File: config.mk
export PLATFORM = asap7
export DESIGN_NAME = timer_dev
export DESIGN_NICKNAME = d
export VERILOG_FILES = /design/src/rtl/timer_dev.sv
export SDC_FILE = /design/constraint.sdc
export NUM_CORES = 1
export LEC_CHECK = 0
export BUFFER_PORTS_ARGS = -buffer_cell BUFx2_ASAP7_75t_R
export CAP_MARGIN = 20
export CORE_UTILIZATION = 62
export CORNER = BC
export CTS_BUF_LIST = BUFx2_ASAP7_75t_R BUFx4_ASAP7_75t_R BUFx8_ASAP7_75t_R
export DETAILED_ROUTE_END_ITERATION = 12
export GPL_ROUTABILITY_DRIVEN = 0
export PLACE_DENSITY = 0.84
export SETUP_SLACK_MARGIN = 30.0
export SLEW_MARGIN = 30
export SYNTH_ARGS = -nofsm -noshare
export SYNTH_HDL_FRONTEND = slang
export SYNTH_SLANG_ARGS = --single-unit
File: constraint.sdc
# times in ps, capacitances in fF
create_clock -name i_clk -period 330 [get_ports i_clk]
set_input_delay 33 -clock i_clk [delete_from_list [all_inputs] [get_ports i_clk]]
set_output_delay 33 -clock i_clk [all_outputs]
set_load 10 [all_outputs]
File: src/rtl/timer_dev.sv
// timer_dev: programmable prescaled timer/compare peripheral on the SBA bus with level interrupt.
// Define TIMER_CAPTURE_EN to add the synchronised i_capture input, CAPTURE register and STATUS.CAP.
module timer_dev #(
    parameter int          PRESCALE_W    = 16,
    parameter logic [31:0] RESET_COMPARE = 32'hFFFF_FFFF
) (
    input  logic        i_clk,
    input  logic        i_rst_n,
    input  logic        i_stb,
    input  logic [3:0]  i_we,
    input  logic [4:0]  i_addr,
    input  logic [31:0] i_dat_w,
    output logic [31:0] o_dat_r,
    output logic        o_ack,
    input  logic        i_capture,
    output logic        o_irq
);
    logic [2:0]            r_ctrl;
    logic [PRESCALE_W-1:0] r_prescale;
    logic [PRESCALE_W-1:0] r_pcnt;
    logic [31:0]           r_count;
    logic [31:0]           r_compare;
    logic [2:0]            r_status;
    logic                  r_ack;
    logic                  r_irq;
    logic [31:0]           r_dat_r;

    logic        w_acc;
    logic        w_wr;
    logic [2:0]  w_sel;
    logic        w_cnt_wr;
    logic        w_tick;
    logic        w_hit;
    logic        w_reload;
    logic        w_cap_set;
    logic [31:0] w_capture;
    logic [31:0] w_rdata;
    logic [31:0] w_merged;
    logic [2:0]  w_set;
    logic [2:0]  w_clr;
    logic        w_unused;

    assign w_acc    = i_stb && !r_ack;
    assign w_wr     = w_acc && (i_we != 4'b0000);
    assign w_sel    = i_addr[4:2];
    assign w_cnt_wr = w_wr && (w_sel == 3'd2);
    // A COUNT write in a tick cycle swallows the tick entirely, including its MATCH/OVF effects.
    assign w_tick   = r_ctrl[0] && (r_pcnt == '0) && !w_cnt_wr;
    assign w_hit    = r_count == r_compare;
    assign w_reload = w_hit && r_ctrl[2];
    assign w_unused = &{1'b0, i_addr[1:0], i_capture};

    assign w_rdata = (w_sel == 3'd0) ? {29'b0, r_ctrl} :
                     (w_sel == 3'd1) ? 32'(r_prescale) :
                     (w_sel == 3'd2) ? r_count :
                     (w_sel == 3'd3) ? r_compare :
                     (w_sel == 3'd4) ? {29'b0, r_status} :
                     (w_sel == 3'd5) ? w_capture : 32'b0;

    always_comb begin
        w_merged = w_rdata;
        for (int b = 0; b < 4; b++)
            w_merged[8*b +: 8] = i_we[b] ? i_dat_w[8*b +: 8] : w_rdata[8*b +: 8];
    end

    assign w_set = {w_cap_set,
                    w_tick && !w_reload && (r_count == 32'hFFFF_FFFF),
                    w_tick && w_hit};
    assign w_clr = (w_wr && (w_sel == 3'd4) && i_we[0]) ? i_dat_w[2:0] : 3'b000;

    always_ff @(posedge i_clk or negedge i_rst_n) begin
        if (!i_rst_n) begin
            r_ctrl     <= '0;
            r_prescale <= '0;
            r_pcnt     <= '0;
            r_count    <= '0;
            r_compare  <= RESET_COMPARE;
            r_status   <= '0;
            r_ack      <= 1'b0;
            r_dat_r    <= '0;
            r_irq      <= 1'b0;
        end else begin
            r_ack <= w_acc;
            if (w_acc)
                r_dat_r <= w_wr ? 32'b0 : w_rdata;
            if (w_wr && (w_sel == 3'd0))
                r_ctrl <= w_merged[2:0];
            if (w_wr && (w_sel == 3'd1))
                r_prescale <= w_merged[PRESCALE_W-1:0];
            if (w_wr && (w_sel == 3'd3))
                r_compare <= w_merged;
            if (w_cnt_wr)
                r_count <= w_merged;
            else if (w_tick)
                r_count <= w_reload ? 32'b0 : r_count + 32'd1;
            r_pcnt   <= (!r_ctrl[0] || (r_pcnt == '0)) ? r_prescale : r_pcnt - PRESCALE_W'(1);
            r_status <= (r_status & ~w_clr) | w_set;
            r_irq    <= r_ctrl[1] && (r_status != 3'b000);
        end
    end

`ifdef TIMER_CAPTURE_EN
    logic [2:0]  r_cap_sync;
    logic [31:0] r_capture;

    // Two synchroniser stages plus one history flop for rising-edge detection.
    always_ff @(posedge i_clk or negedge i_rst_n) begin
        if (!i_rst_n) begin
            r_cap_sync <= '0;
            r_capture  <= '0;
        end else begin
            r_cap_sync <= {r_cap_sync[1:0], i_capture};
            if (w_cap_set)
                r_capture <= r_count;
        end
    end

    assign w_cap_set = r_cap_sync[1] && !r_cap_sync[2];
    assign w_capture = r_capture;
`else
    assign w_cap_set = 1'b0;
    assign w_capture = 32'b0;
`endif

    assign o_ack   = r_ack;
    assign o_dat_r = r_dat_r;
    assign o_irq   = r_irq;
endmodule

# After elaboration in Yosys (flattened, before gate mapping)
# Index checks and enable logic that the tools add are counted.
dict set report word_totals {
  latchBits 0
  ramBits 0
  inputBits 45
  romBits 0
  memories 0
  out_inout_bits 34
  ff_bits 136
  elab_cells 60
}
dict set report classes {
  order_cmp 0
  reduce_logical 25
  mux 15
  shifts 0
  eq_ne 6
  n_bitwise 3
  add_sub_neg 2
  multipliers 0
  n_div 0
}
# op count
set ops {}
lappend ops {{two-way mux 32 bit} 8}
lappend ops {{adder 32 x 1 -> 32 bit (second input constant)} 1}
lappend ops {{equality test 32 bit} 1}
lappend ops {{equality test 32 bit (second input constant)} 1}
lappend ops {{two-way mux 8 bit} 4}
lappend ops {{logical NOT 16 bit} 1}
lappend ops {{two-way mux 16 bit} 1}
lappend ops {{subtractor 16 x 1 -> 16 bit (second input constant)} 1}
lappend ops {{logical AND 1 bit} 15}
lappend ops {{equality test 3 x 2 -> 1 bit (second input constant)} 2}
lappend ops {{two-way mux 3 bit} 2}
lappend ops {{logical NOT 1 bit} 4}
lappend ops {{nonzero test 4 bit} 1}
lappend ops {{AND 3 bit} 1}
lappend ops {{equality test 3 x 1 -> 1 bit (second input constant)} 1}
lappend ops {{equality test 3 bit (second input constant)} 1}
lappend ops {{logical NOT 3 bit} 1}
lappend ops {{NOT 3 bit} 1}
lappend ops {{OR 3 x 2 -> 3 bit} 1}
lappend ops {{nonzero test 3 bit} 1}
lappend ops {{nonzero test 2 bit} 1}
lappend ops {{logical OR 1 bit} 1}

# Logic depth before layout (Yosys ltp)
# Gate-level depths: netlist of the first run.
dict set report depth {
  ltp_word 9
  ltp_mapped 9
  depth_no_buf 7
}

# Worst setup path before layout of the first run
# Ideal clock, no wire load.
dict set report synth_path {
  path_type {register to register}
  from {register r_count[2]}
  to {register r_count[30]}
  t_arrival_ps 250.0
  required_time_ps 315.3
  period_less_slack_ps 264.7
  setup_ps 14.7
  stages_incl_launch_ff 8
  path_buffers 1
  slack_ps 65.3
  path_cell_list {DFFASRHQNx1 OR5x1 OR5x1 OR3x1 BUFx3 OR5x1 XOR2x2 AO21x1}
}
dict set report synth_between {
  elab_chain_len 5
  word_cells_on_any_way 6
  cone_classes {add/sub: 1; eq/ne: 1; mux: 3; reduce/logical: 1}
}
# item line
set synth_lines {}
lappend synth_lines {{start: declaration} 21} ;# logic [31:0] r_count;
lappend synth_lines {{start signal: assignment} 93} ;# r_count <= w_merged;
lappend synth_lines {{start signal: assignment} 95} ;# r_count <= w_reload ? 32'b0 : r_count + 32'd1;
lappend synth_lines {{parallel branches: the longest is 2 deep, another holds adder 32 x 1 -> 32 bit} -}
lappend synth_lines {{two-way mux 32 bit (*)} 95}
lappend synth_lines {{two-way mux 32 bit (*)} 94} ;# else if (w_tick)
lappend synth_lines {{two-way mux 32 bit (*)} 92} ;# if (w_cnt_wr)
# Mark *: on every way between the ends. The select of a mux whose other input is x is not followed.
# A chain may end at the register's enable or synchronous reset.

# Final worst setup path of the first run
dict set report layout_path {
  from {register r_count[3]}
  to {register r_count[30]}
}
# Same word-level chain as after synthesis.

==> impl_metrics.py, run 1 <==
metrics = {
    "timing": {
        "worst_pin_slew_ps": 139,
        "fin_tns_setup_ps": 0,
        "finalCritPeriodShare_pct": 86.4,
        "whs_ps": -1.04,
        "hold_violations": 1,
        "rsz0062_at_grt": "no",
        "layout_min_cycle_time_ps": 285,
        "setup_viol": 0,
        "final_max_slew_viol_count": 0,
        "slew_headroom_pct": 56.6,
        "fmax_mhz": 3510,
        "fin_skew_ps": 4.13,
        "timing.final.ws_setup_ps": 44.9,
    },
    "pwr": {
        "p_per_area_nw_per_um2": 15500,
        "leakagePower_nw": 72.6,
        "vdd.ir_drop.worst_mv": 4.41,
    },
    "cells_and_area": {
        "final_cell_mix": "136 x DFFASRHQNx1, 136 x TIEHIx1, 85 x BUFx2",
        "nFillCells": 1012,
        "stdcell_count": 1185,
        "num_antenna_cells": 0,
        "nets": 1117,
        "syn2layout_area_growth_pct": 14.3,
        "drive_above_1_share_pct": 32.4,
    },
    "detailed_routing": {
        "wl_um": 2780,
        "vias": 9342,
        "ant_nets": 0,
        "remaining_drc_errors": 0,
        "firstDrtPassIters": 4,
        "drtIter0Drc": 296,
        "vias_per_cell": 7.88,
        "wl_per_cell_um": 2.35,
    },
    "place": {
        "io_buffers": 75,
        "dpl_worst_slack_ps": 52.0,
        "dp.cells": 1145,
        "place_hpwl_um": 2020,
    },
    "cts": {
        "cts_resized": 0,
        "cts_sinks": 136,
        "htreeDepth": 4,
        "clk_latency_ps": 59,
        "cts_buffer_depth": 2,
        "cts_buffers": 17,
        "clk_pin_slew_ps": 12,
        "root_buffer": "BUFx4",
        "cts_tree": "built",
    },
    "grt": {
        "grt_max_degree": 51,
        "m4_usage_pct": 3.24,
        "grtUsagem2_pct": 31.8,
        "track_usage_pct": 13.0,
        "overflow": 0,
        "m3_usage_pct": 26.3,
        "grt_pass1_wl_um": 4300,
        "top_usage_layer": "M2",
        "grt_pass1_vias": 8149,
    },
    "min_path": {
        "hold_path.class": "primary input to async pin",
    },
    "critical_path": {
        "r2r_slack_ps": 45,
        "r2r_end": "r_count[30]",
        "cp_max_fo": 10,
        "crit_chain": "OR5x1 > OR5x1 > OR3x1 > OR5x1 > XOR2x2 > AO21x1",
        "timing.rr.start": "r_count[3]",
        "path_class": "flip-flop to flip-flop",
        "end_kind": "flip-flop",
        "crit_arrival_ps": 329,
        "crit_top_cell": "OR5x1",
        "crit_slowest_cell": "DFFASRHQNx1",
        "startpoint_type": "flip-flop",
        "ff2ff_path_depth": 6,
        "critPathMaxStageDelay_ps": 57,
        "crit_required_ps": 373,
    },
    "logic_synthesis": {
        "yosys.area_share.adder_pct": 0,
        "ys.warnings.count": 1,
        "synth_xor_area_share_pct": 6.93,
        "synth_compound_area_share_pct": 25.1,
        "synth_cell_types": 42,
        "synth.cell_area_um2": 123,
        "yosys.area_share.simple_pct": 19.6,
        "synth_seq_cells": 136,
        "ys.flop_type": "DFFASRHQNx1",
        "synthArstFlopShare_pct": 100,
        "synth_comb_area_leader": "compound AO/OA/AOI/OAI gates",
        "yosysSeqAreaShare_pct": 41.9,
        "avgSynthCellArea_um2": 0.142,
        "netlist_instances": 865,
    },
    "floorplan": {
        "die_x_um": 16.1,
        "die_area_um2": 259,
        "core_area_um2": 193,
        "die-height_um": 16.1,
        "ioPinCount": 79,
        "placement_rows": 51,
        "initial_utilization_pct": 63.7,
    },
    "status": {
        "status": "finished, violations left",
        "violations": "hold timing",
    },
    "flow_run": {
        "maxCapViolations": 0,
    },
}
[sequential cells by signal, indices dropped and copies added, names as in the netlist]
signal and count:
r_pcnt 16, r_prescale 16, r_compare 32, o_irq 1, o_dat_r 32, r_ctrl 3
o_ack 1, r_count 32, r_status 3
[through the flow]
stage / hold slack, ps / utilization [%] / instance area (µm²) / total power [W]
2_1_floorplan: 7.21 / - / 129 / 0.00152
3_3_place_gp: 37.3 / 70.1 / 136 / 0.00162
3_5_place_dp: 37.6 / 70.1 / 136 / 0.00163
4_1_cts: 0.371 / 72.7 / 141 / 0.00218
5_1_grt: 0.235 / 72.8 / 141 / 0.00224
6_report: -1.04 / 72.8 / 141 / 0.00218
[worst max-delay path by stage]
stage	start	endpoint	slack, ps	cells past startpoint
global route	r_count[3]	r_count[30]	39	6
CTS	r_count[3]	r_count[30]	48	6
detailed placement	r_count[3]	r_count[30]	52	6
finish	r_count[3]	r_count[30]	45	6
floorplan	r_count[2]	r_count[30]	65	7
global placement	r_count[3]	r_count[30]	53	6
[routing by layer]
layer | vias up | routed length (µm)
M3 | 830 | 1400
M4 | 73 | 427
M1 | 3280 | -
M5 | 0 | 53
M6 | 0 | 0
M2 | 5159 | 902
M7 | - | 0
[cell families (layout without fill, tap and decap cells)]
| kind of cell | Yosys count | after routing |
|---|---|---|
| AO/OA/AOI/OAI | 272 | 272 |
| AND/OR/NAND/NOR | 264 | 264 |
| buffers and inverters | 139 | 222 |
| flip-flops | 136 | 136 |
| XOR/XNOR | 53 | 53 |
| other | 1 | 136 |
[critical path: cells and delay by family (launching register included)]
kind	cells	cell delay (ps)
AO/OA/AOI/OAI	1	13
flip-flops	1	57
AND/OR/NAND/NOR	4	171
XOR/XNOR	1	25
[power breakdown]
| part | switching, W | internal [W] |
|---|---|---|
| combinational | 0.000316 | 0.000432 |
| clock | 0.000239 | 0.000308 |
| sequential | 0.000182 | 0.000706 |
[cell type report]
cell class	count	area (µm²)	share of cell area [%]
Clock buffer	23	3.85	2.74
Clock inverter	7	0.525	0.373
Inverter	82	3.59	2.55
Multi-Input combinational cell	589	63.6	45.2
Sequential cell	136	51.6	36.6
Tap cell	102	2.97	2.11
Tie cell	136	5.95	4.23
Timing Repair Buffer	110	8.63	6.13
[cell usage after synthesis, drive strengths merged, types with 4 or more instances]
cell type | n | area, µm²
OR4 | 19 | 1.95
XOR2 | 37 | 5.93
AO21 | 70 | 6.12
AND3 | 27 | 2.36
AND2 | 30 | 2.62
AO32 | 15 | 1.75
INV | 82 | 3.59
NOR2 | 54 | 4.72
OA211 | 22 | 2.57
OAI22 | 15 | 2.19
BUF | 57 | 4.32
OAI21 | 18 | 2.10
DFFASRHQN | 136 | 51.6
XNOR2 | 16 | 2.60
AND4 | 8 | 0.846
AO22 | 20 | 2.62
OR2 | 24 | 2.27
AO221 | 12 | 1.75
AOI21 | 20 | 2.33
OA21 | 59 | 6.02
OR3 | 23 | 2.11
AND5 | 4 | 0.467
NAND2 | 70 | 6.12
OA22 | 11 | 1.60
[timing repair]
action / 4_1_cts / 5_1_grt
setup buffers: 0 / 0
hold buffers: 9 / 1
hold endpoints to repair: 31 / 1
setup endpoints to repair: 0 / 0
Power figures use the tool's default switching activity.
==> inputs of run 2 (changes only) <==
--- a/config.mk
+++ b/config.mk
@@ -12,7 +12,7 @@
 export CTS_BUF_LIST = BUFx2_ASAP7_75t_R BUFx4_ASAP7_75t_R BUFx8_ASAP7_75t_R
 export DETAILED_ROUTE_END_ITERATION = 12
 export GPL_ROUTABILITY_DRIVEN = 0
-export PLACE_DENSITY = 0.84
+export PLACE_DENSITY = 0.89
 export SETUP_SLACK_MARGIN = 30.0
 export SLEW_MARGIN = 30
 export SYNTH_ARGS = -nofsm -noshare
==> impl_metrics.py, run 2 (synthesized netlist as in run 1, its figures left out) <==
metrics = {
    "status": {
        "status": "finished, final reports clean",
    },
    "min_path": {
        "hold_depth": 4,
        "hold_path.class": "primary input to flip-flop",
    },
    "cts": {
        "cts_buffer_depth": 2,
        "cts_sinks": 136,
        "clk_pin_slew_ps": 14,
        "root_buffer": "BUFx4",
        "clk_latency_ps": 61,
        "htreeDepth": 4,
        "cts_setup_buffers": 0,
        "cts_buffers": 17,
        "cts_tree": "built",
    },
    "detailed_routing": {
        "dr_wl_m3_um": 1480,
        "wl_m2_um": 847,
        "wl_m4_um": 371,
        "drtIter0Drc": 265,
        "vias": 9323,
        "vias_per_cell": 7.83,
        "ant_nets": 0,
        "remaining_drc_errors": 0,
        "wl_um": 2790,
        "firstDrtPassIters": 5,
        "wl_per_cell_um": 2.35,
    },
    "timing": {
        "fmax_mhz": 3420,
        "layout_min_cycle_time_ps": 292,
        "timing.final.ws_setup_ps": 38.0,
        "finalCritPeriodShare_pct": 88.5,
        "slew_headroom_pct": 57.7,
        "fin_tns_setup_ps": 0,
        "hold_violations": 0,
        "setup_viol": 0,
        "fin_skew_ps": 6.37,
        "whs_ps": 2.14,
        "rsz0062_at_grt": "no",
        "final_max_slew_viol_count": 0,
        "worst_pin_slew_ps": 135,
    },
    "cells_and_area": {
        "syn2layout_area_growth_pct": 14.4,
        "drive_above_1_share_pct": 32.9,
        "num_antenna_cells": 0,
        "final_cell_mix": "136 x DFFASRHQNx1, 136 x TIEHIx1, 89 x BUFx2",
        "nets": 1120,
        "fin_util_pct": 72.9,
        "stdcell_count": 1190,
    },
    "critical_path": {
        "end_kind": "flip-flop",
        "crit_top_cell": "OR5x1",
        "crit_slowest_cell": "OR5x2",
        "critPathTopFamily": "simple AND/OR/NAND/NOR gates",
        "crit_cells": 6,
        "crit_chain": "OR5x1 > OR5x2 > OR3x2 > OR5x1 > XOR2x2 > AO21x1",
        "ff2ff_path_depth": 6,
        "cp_max_fo": 11,
        "crit_arrival_ps": 337,
        "startpoint_type": "flip-flop",
        "crit_required_ps": 375,
        "path_class": "flip-flop to flip-flop",
        "path_buf_inv": 0,
        "critPathMaxStageDelay_ps": 57,
    },
    "grt": {
        "grt_pass1_wl_um": 4280,
        "top_usage_layer": "M2",
        "track_usage_pct": 13.0,
        "grt_pass1_vias": 8198,
        "grtUsagem2_pct": 28.7,
        "grt_max_degree": 51,
        "overflow": 0,
        "m4_usage_pct": 2.89,
        "m3_usage_pct": 28.1,
    },
    "place": {
        "dp.cells": 1143,
        "place_hpwl_um": 2020,
        "dpl_worst_slack_ps": 33.1,
        "io_buffers": 75,
    },
    "pwr": {
        "p_per_area_nw_per_um2": 15400,
        "vdd.ir_drop.worst_mv": 4.66,
        "leakagePower_nw": 72.5,
    },
    "floorplan": {
        "die_area_um2": 259,
        "die-height_um": 16.1,
        "initial_utilization_pct": 63.7,
        "ioPinCount": 79,
        "core_area_um2": 193,
        "placement_rows": 51,
        "die_x_um": 16.1,
    },
    "flow_run": {
        "maxCapViolations": 0,
    },
}
-- run 2: changes by cell type in the layout (fill, tap and decap cells not counted) --
cell	before	now
OR5x1	3	2
OR3x2	1	2
INVx2	3	1
BUFx2	85	89
INVx5	0	4
INVx3	0	3
BUFx8	21	17
OR3x1	20	19
BUFx3	22	20
OR5x2	0	1
INVx4	4	6
-- run 2: area by class of cell --
| cell class | count | area (µm²) |
|---|---|---|
| inverters | 82 | 3.59 |
| well taps | 102 | 2.97 |
| multi-input cells | 589 | 63.7 |
| fillers | 964 | 52.5 |
| repair buffers | 113 | 8.82 |
| tie cells | 136 | 5.95 |
| clock buffers | 18 | 3.08 |
| flip-flops and latches | 136 | 51.6 |
| clock inverters | 14 | 1.21 |
-- run 2: tightest hold or removal path, stage by stage --
cell and delay (ps):
BUFx2 11, NAND2x1 7, OA211x2 17, AOI21x1 6
-- run 2: through the flow --
stage / area (µm²) / power [W]
2_1_floorplan: 129 / 0.00152
3_3_place_gp: 135 / 0.00162
3_5_place_dp: 135 / 0.00163
4_1_cts: 140 / 0.00216
5_1_grt: 141 / 0.00222
6_report: 141 / 0.00217
-- run 2: where the power goes --
group	internal (W)	switching [W]	total [W]
Sequential	0.000705	0.000181	0.000886
Combinational	0.000432	0.000317	0.000749
Clock	0.000266	0.000271	0.000537
Total	0.00140	0.000769	0.00217
-- run 2: final timing paths --
path                            slack [ps]             to      startpoint
worst min-delay path                     2  r_compare[17]     i_dat_w[17]
min in group asynchronous                4    o_dat_r[13]         i_rst_n
max in group asynchronous              218  r_compare[30]         i_rst_n
worst min register to register          38     r_pcnt[15]  r_prescale[15]
worst max register to register          38    r_count[30]      r_count[4]
worst max-delay path                    38    r_count[30]      r_count[4]
-- run 2: repair_timing --
action	in CTS	in global routing
hold buffers	10	5
resized for setup	1	1
hold endpoints to repair	41	5
setup endpoints to repair	1	1
-- run 2: per-layer routing --
layer,share of wire (%),vias to the layer above
M1,-,3291
M2,30,5090
M3,53,837
M4,13,99
M5,3.4,6
M6,0,0
M7,0,-
==> inputs of run 3 (changes only) <==
--- a/config.mk
+++ b/config.mk
@@ -12,6 +12,8 @@
 export CTS_BUF_LIST = BUFx2_ASAP7_75t_R BUFx4_ASAP7_75t_R BUFx8_ASAP7_75t_R
 export DETAILED_ROUTE_END_ITERATION = 12
 export GPL_ROUTABILITY_DRIVEN = 0
+export GPL_TIMING_DRIVEN = 0
+export HOLD_SLACK_MARGIN = 10.0
 export PLACE_DENSITY = 0.89
 export SETUP_SLACK_MARGIN = 30.0
 export SLEW_MARGIN = 30
==> impl_metrics.py, run 3 (synthesized netlist as in run 1, its figures left out) <==
metrics = {
    "critical_path": {
        "path_class": "flip-flop to flip-flop",
        "end_kind": "flip-flop",
        "ff2ff_path_depth": 7,
        "crit_required_ps": 373,
        "startpoint_type": "flip-flop",
        "r2r_slack_ps": 41,
        "crit_arrival_ps": 333,
        "r2r_end": "r_count[30]",
        "timing.rr.start": "r_count[2]",
        "cp_max_fo": 10,
    },
    "min_path": {
        "hold_path.class": "primary input to flip-flop",
        "hold_end": "r_compare[16]",
        "hold_depth": 5,
        "worstHoldStart": "i_dat_w[16]",
    },
    "cts": {
        "cts_sinks": 136,
        "cts_buffers": 17,
        "cts_tree": "built",
        "root_buffer": "BUFx4",
        "htreeDepth": 4,
        "cts_resized": 0,
        "clk_latency_ps": 60,
        "cts_buffer_depth": 2,
        "clk_pin_slew_ps": 13,
    },
    "floorplan": {
        "initial_utilization_pct": 63.7,
        "die_x_um": 16.1,
        "die-height_um": 16.1,
        "placement_rows": 51,
        "core_area_um2": 193,
        "die_area_um2": 259,
        "ioPinCount": 79,
    },
    "status": {
        "status": "finished, final reports clean",
    },
    "grt": {
        "m3_usage_pct": 30.9,
        "top_usage_layer": "M2",
        "grt_max_degree": 39,
        "grt_pass1_vias": 8804,
        "grt_pass1_wl_um": 4700,
        "track_usage_pct": 14.5,
        "grtUsagem2_pct": 31.5,
        "m4_usage_pct": 4.05,
        "overflow": 0,
    },
    "timing": {
        "finalCritPeriodShare_pct": 87.7,
        "slew_headroom_pct": 62.1,
        "layout_min_cycle_time_ps": 289,
        "worst_pin_slew_ps": 121,
        "fin_skew_ps": 4.55,
        "fin_tns_setup_ps": 0,
        "final_max_slew_viol_count": 0,
        "hold_violations": 0,
        "setup_viol": 0,
        "fmax_mhz": 3460,
        "rsz0062_at_grt": "no",
    },
    "detailed_routing": {
        "drtIter0Drc": 320,
        "firstDrtPassIters": 4,
        "remaining_drc_errors": 0,
        "wl_um": 3070,
        "ant_nets": 0,
        "vias_per_cell": 7.77,
        "vias": 9635,
        "wl_per_cell_um": 2.48,
    },
    "cells_and_area": {
        "final_cell_mix": "158 x BUFx2, 136 x DFFASRHQNx1, 136 x TIEHIx1",
        "fin_area_um2": 145,
        "drive_above_1_share_pct": 35.7,
        "final_common_cell": "BUFx2",
        "nets": 1171,
        "num_antenna_cells": 0,
        "syn2layout_area_growth_pct": 17.5,
    },
    "pwr": {
        "leakagePower_nw": 75.7,
        "vdd.ir_drop.worst_mv": 5.28,
        "p_per_area_nw_per_um2": 15000,
    },
    "flow_run": {
        "maxCapViolations": 0,
    },
    "place": {
        "io_buffers": 71,
        "place_hpwl_um": 2320,
        "placed_area_um2": 138,
    },
}
[run 3: worst max-delay path by stage]
stage          startpoint           end  slack (ps)
6_report       r_count[2]   r_count[30]          41
5_1_grt        r_count[0]   r_count[30]          38
4_1_cts        r_count[2]   r_count[30]          45
3_5_place_dp   r_count[2]   r_count[30]          49
3_3_place_gp      i_rst_n  r_compare[0]          33
2_1_floorplan  r_count[2]   r_count[30]          65
[run 3: layout make-up]
class / count / area, µm²
plain buffers: 57 / 4.32
clock buffers: 19 / 3.15
clock inverters: 12 / 0.948
fillers: 965 / 48.6
inverters: 82 / 3.59
multi-input cells: 589 / 63.6
flip-flops and latches: 136 / 51.6
well taps: 102 / 2.97
tie cells: 136 / 5.95
repair buffers: 107 / 8.59
[run 3: layer usage]
metal  up-vias  routed length [µm]
M1        3392                   -
M2        5161                 879
M3         959                1590
M4         123                 486
M5           0                 118
M6           0                   0
M7           -                   0
[run 3: per-stage QoR]
stage / util, % / std cells / hold WS [ps] / power, W / setup slack, ps
global route: 74.8 / 1240 / 10.8 / 0.00223 / 38.1
detailed placement: 71.5 / 1176 / 38.1 / 0.00164 / 49.2
floorplan: - / 1000 / 7.21 / 0.00152 / 65.3
CTS: 74.8 / 1240 / 10.5 / 0.00216 / 44.9
global placement: 71.0 / 1173 / 37.6 / 0.00163 / 32.9
finish: 74.8 / 1240 / 12.5 / 0.00218 / 40.6
[run 3: worst max-delay path, stage by stage (launching register included)]
cell and delay [ps]:
DFFASRHQNx1 60, OR5x1 49, OR5x1 43, OR3x1 23, BUFx3 20, OR5x1 36, XOR2x2 25, AO21x1 13
[run 3: timing repair]
action / 4_1_cts / 5_1_grt
endpoints found under the hold margin: 78 / 0
setup buffers: 0 / 0
endpoints found under the setup margin: 0 / 0
hold buffers: 33 / 0
[run 3: power by group]
part / switching, W / leakage (nW) / internal [W] / total [W]
Clock: 0.000256 / 3.38 / 0.000264 / 0.000520
Combinational: 0.000337 / 56.8 / 0.000441 / 0.000778
Sequential: 0.000174 / 15.6 / 0.000706 / 0.000880
Total: 0.000767 / 75.7 / 0.00141 / 0.00218
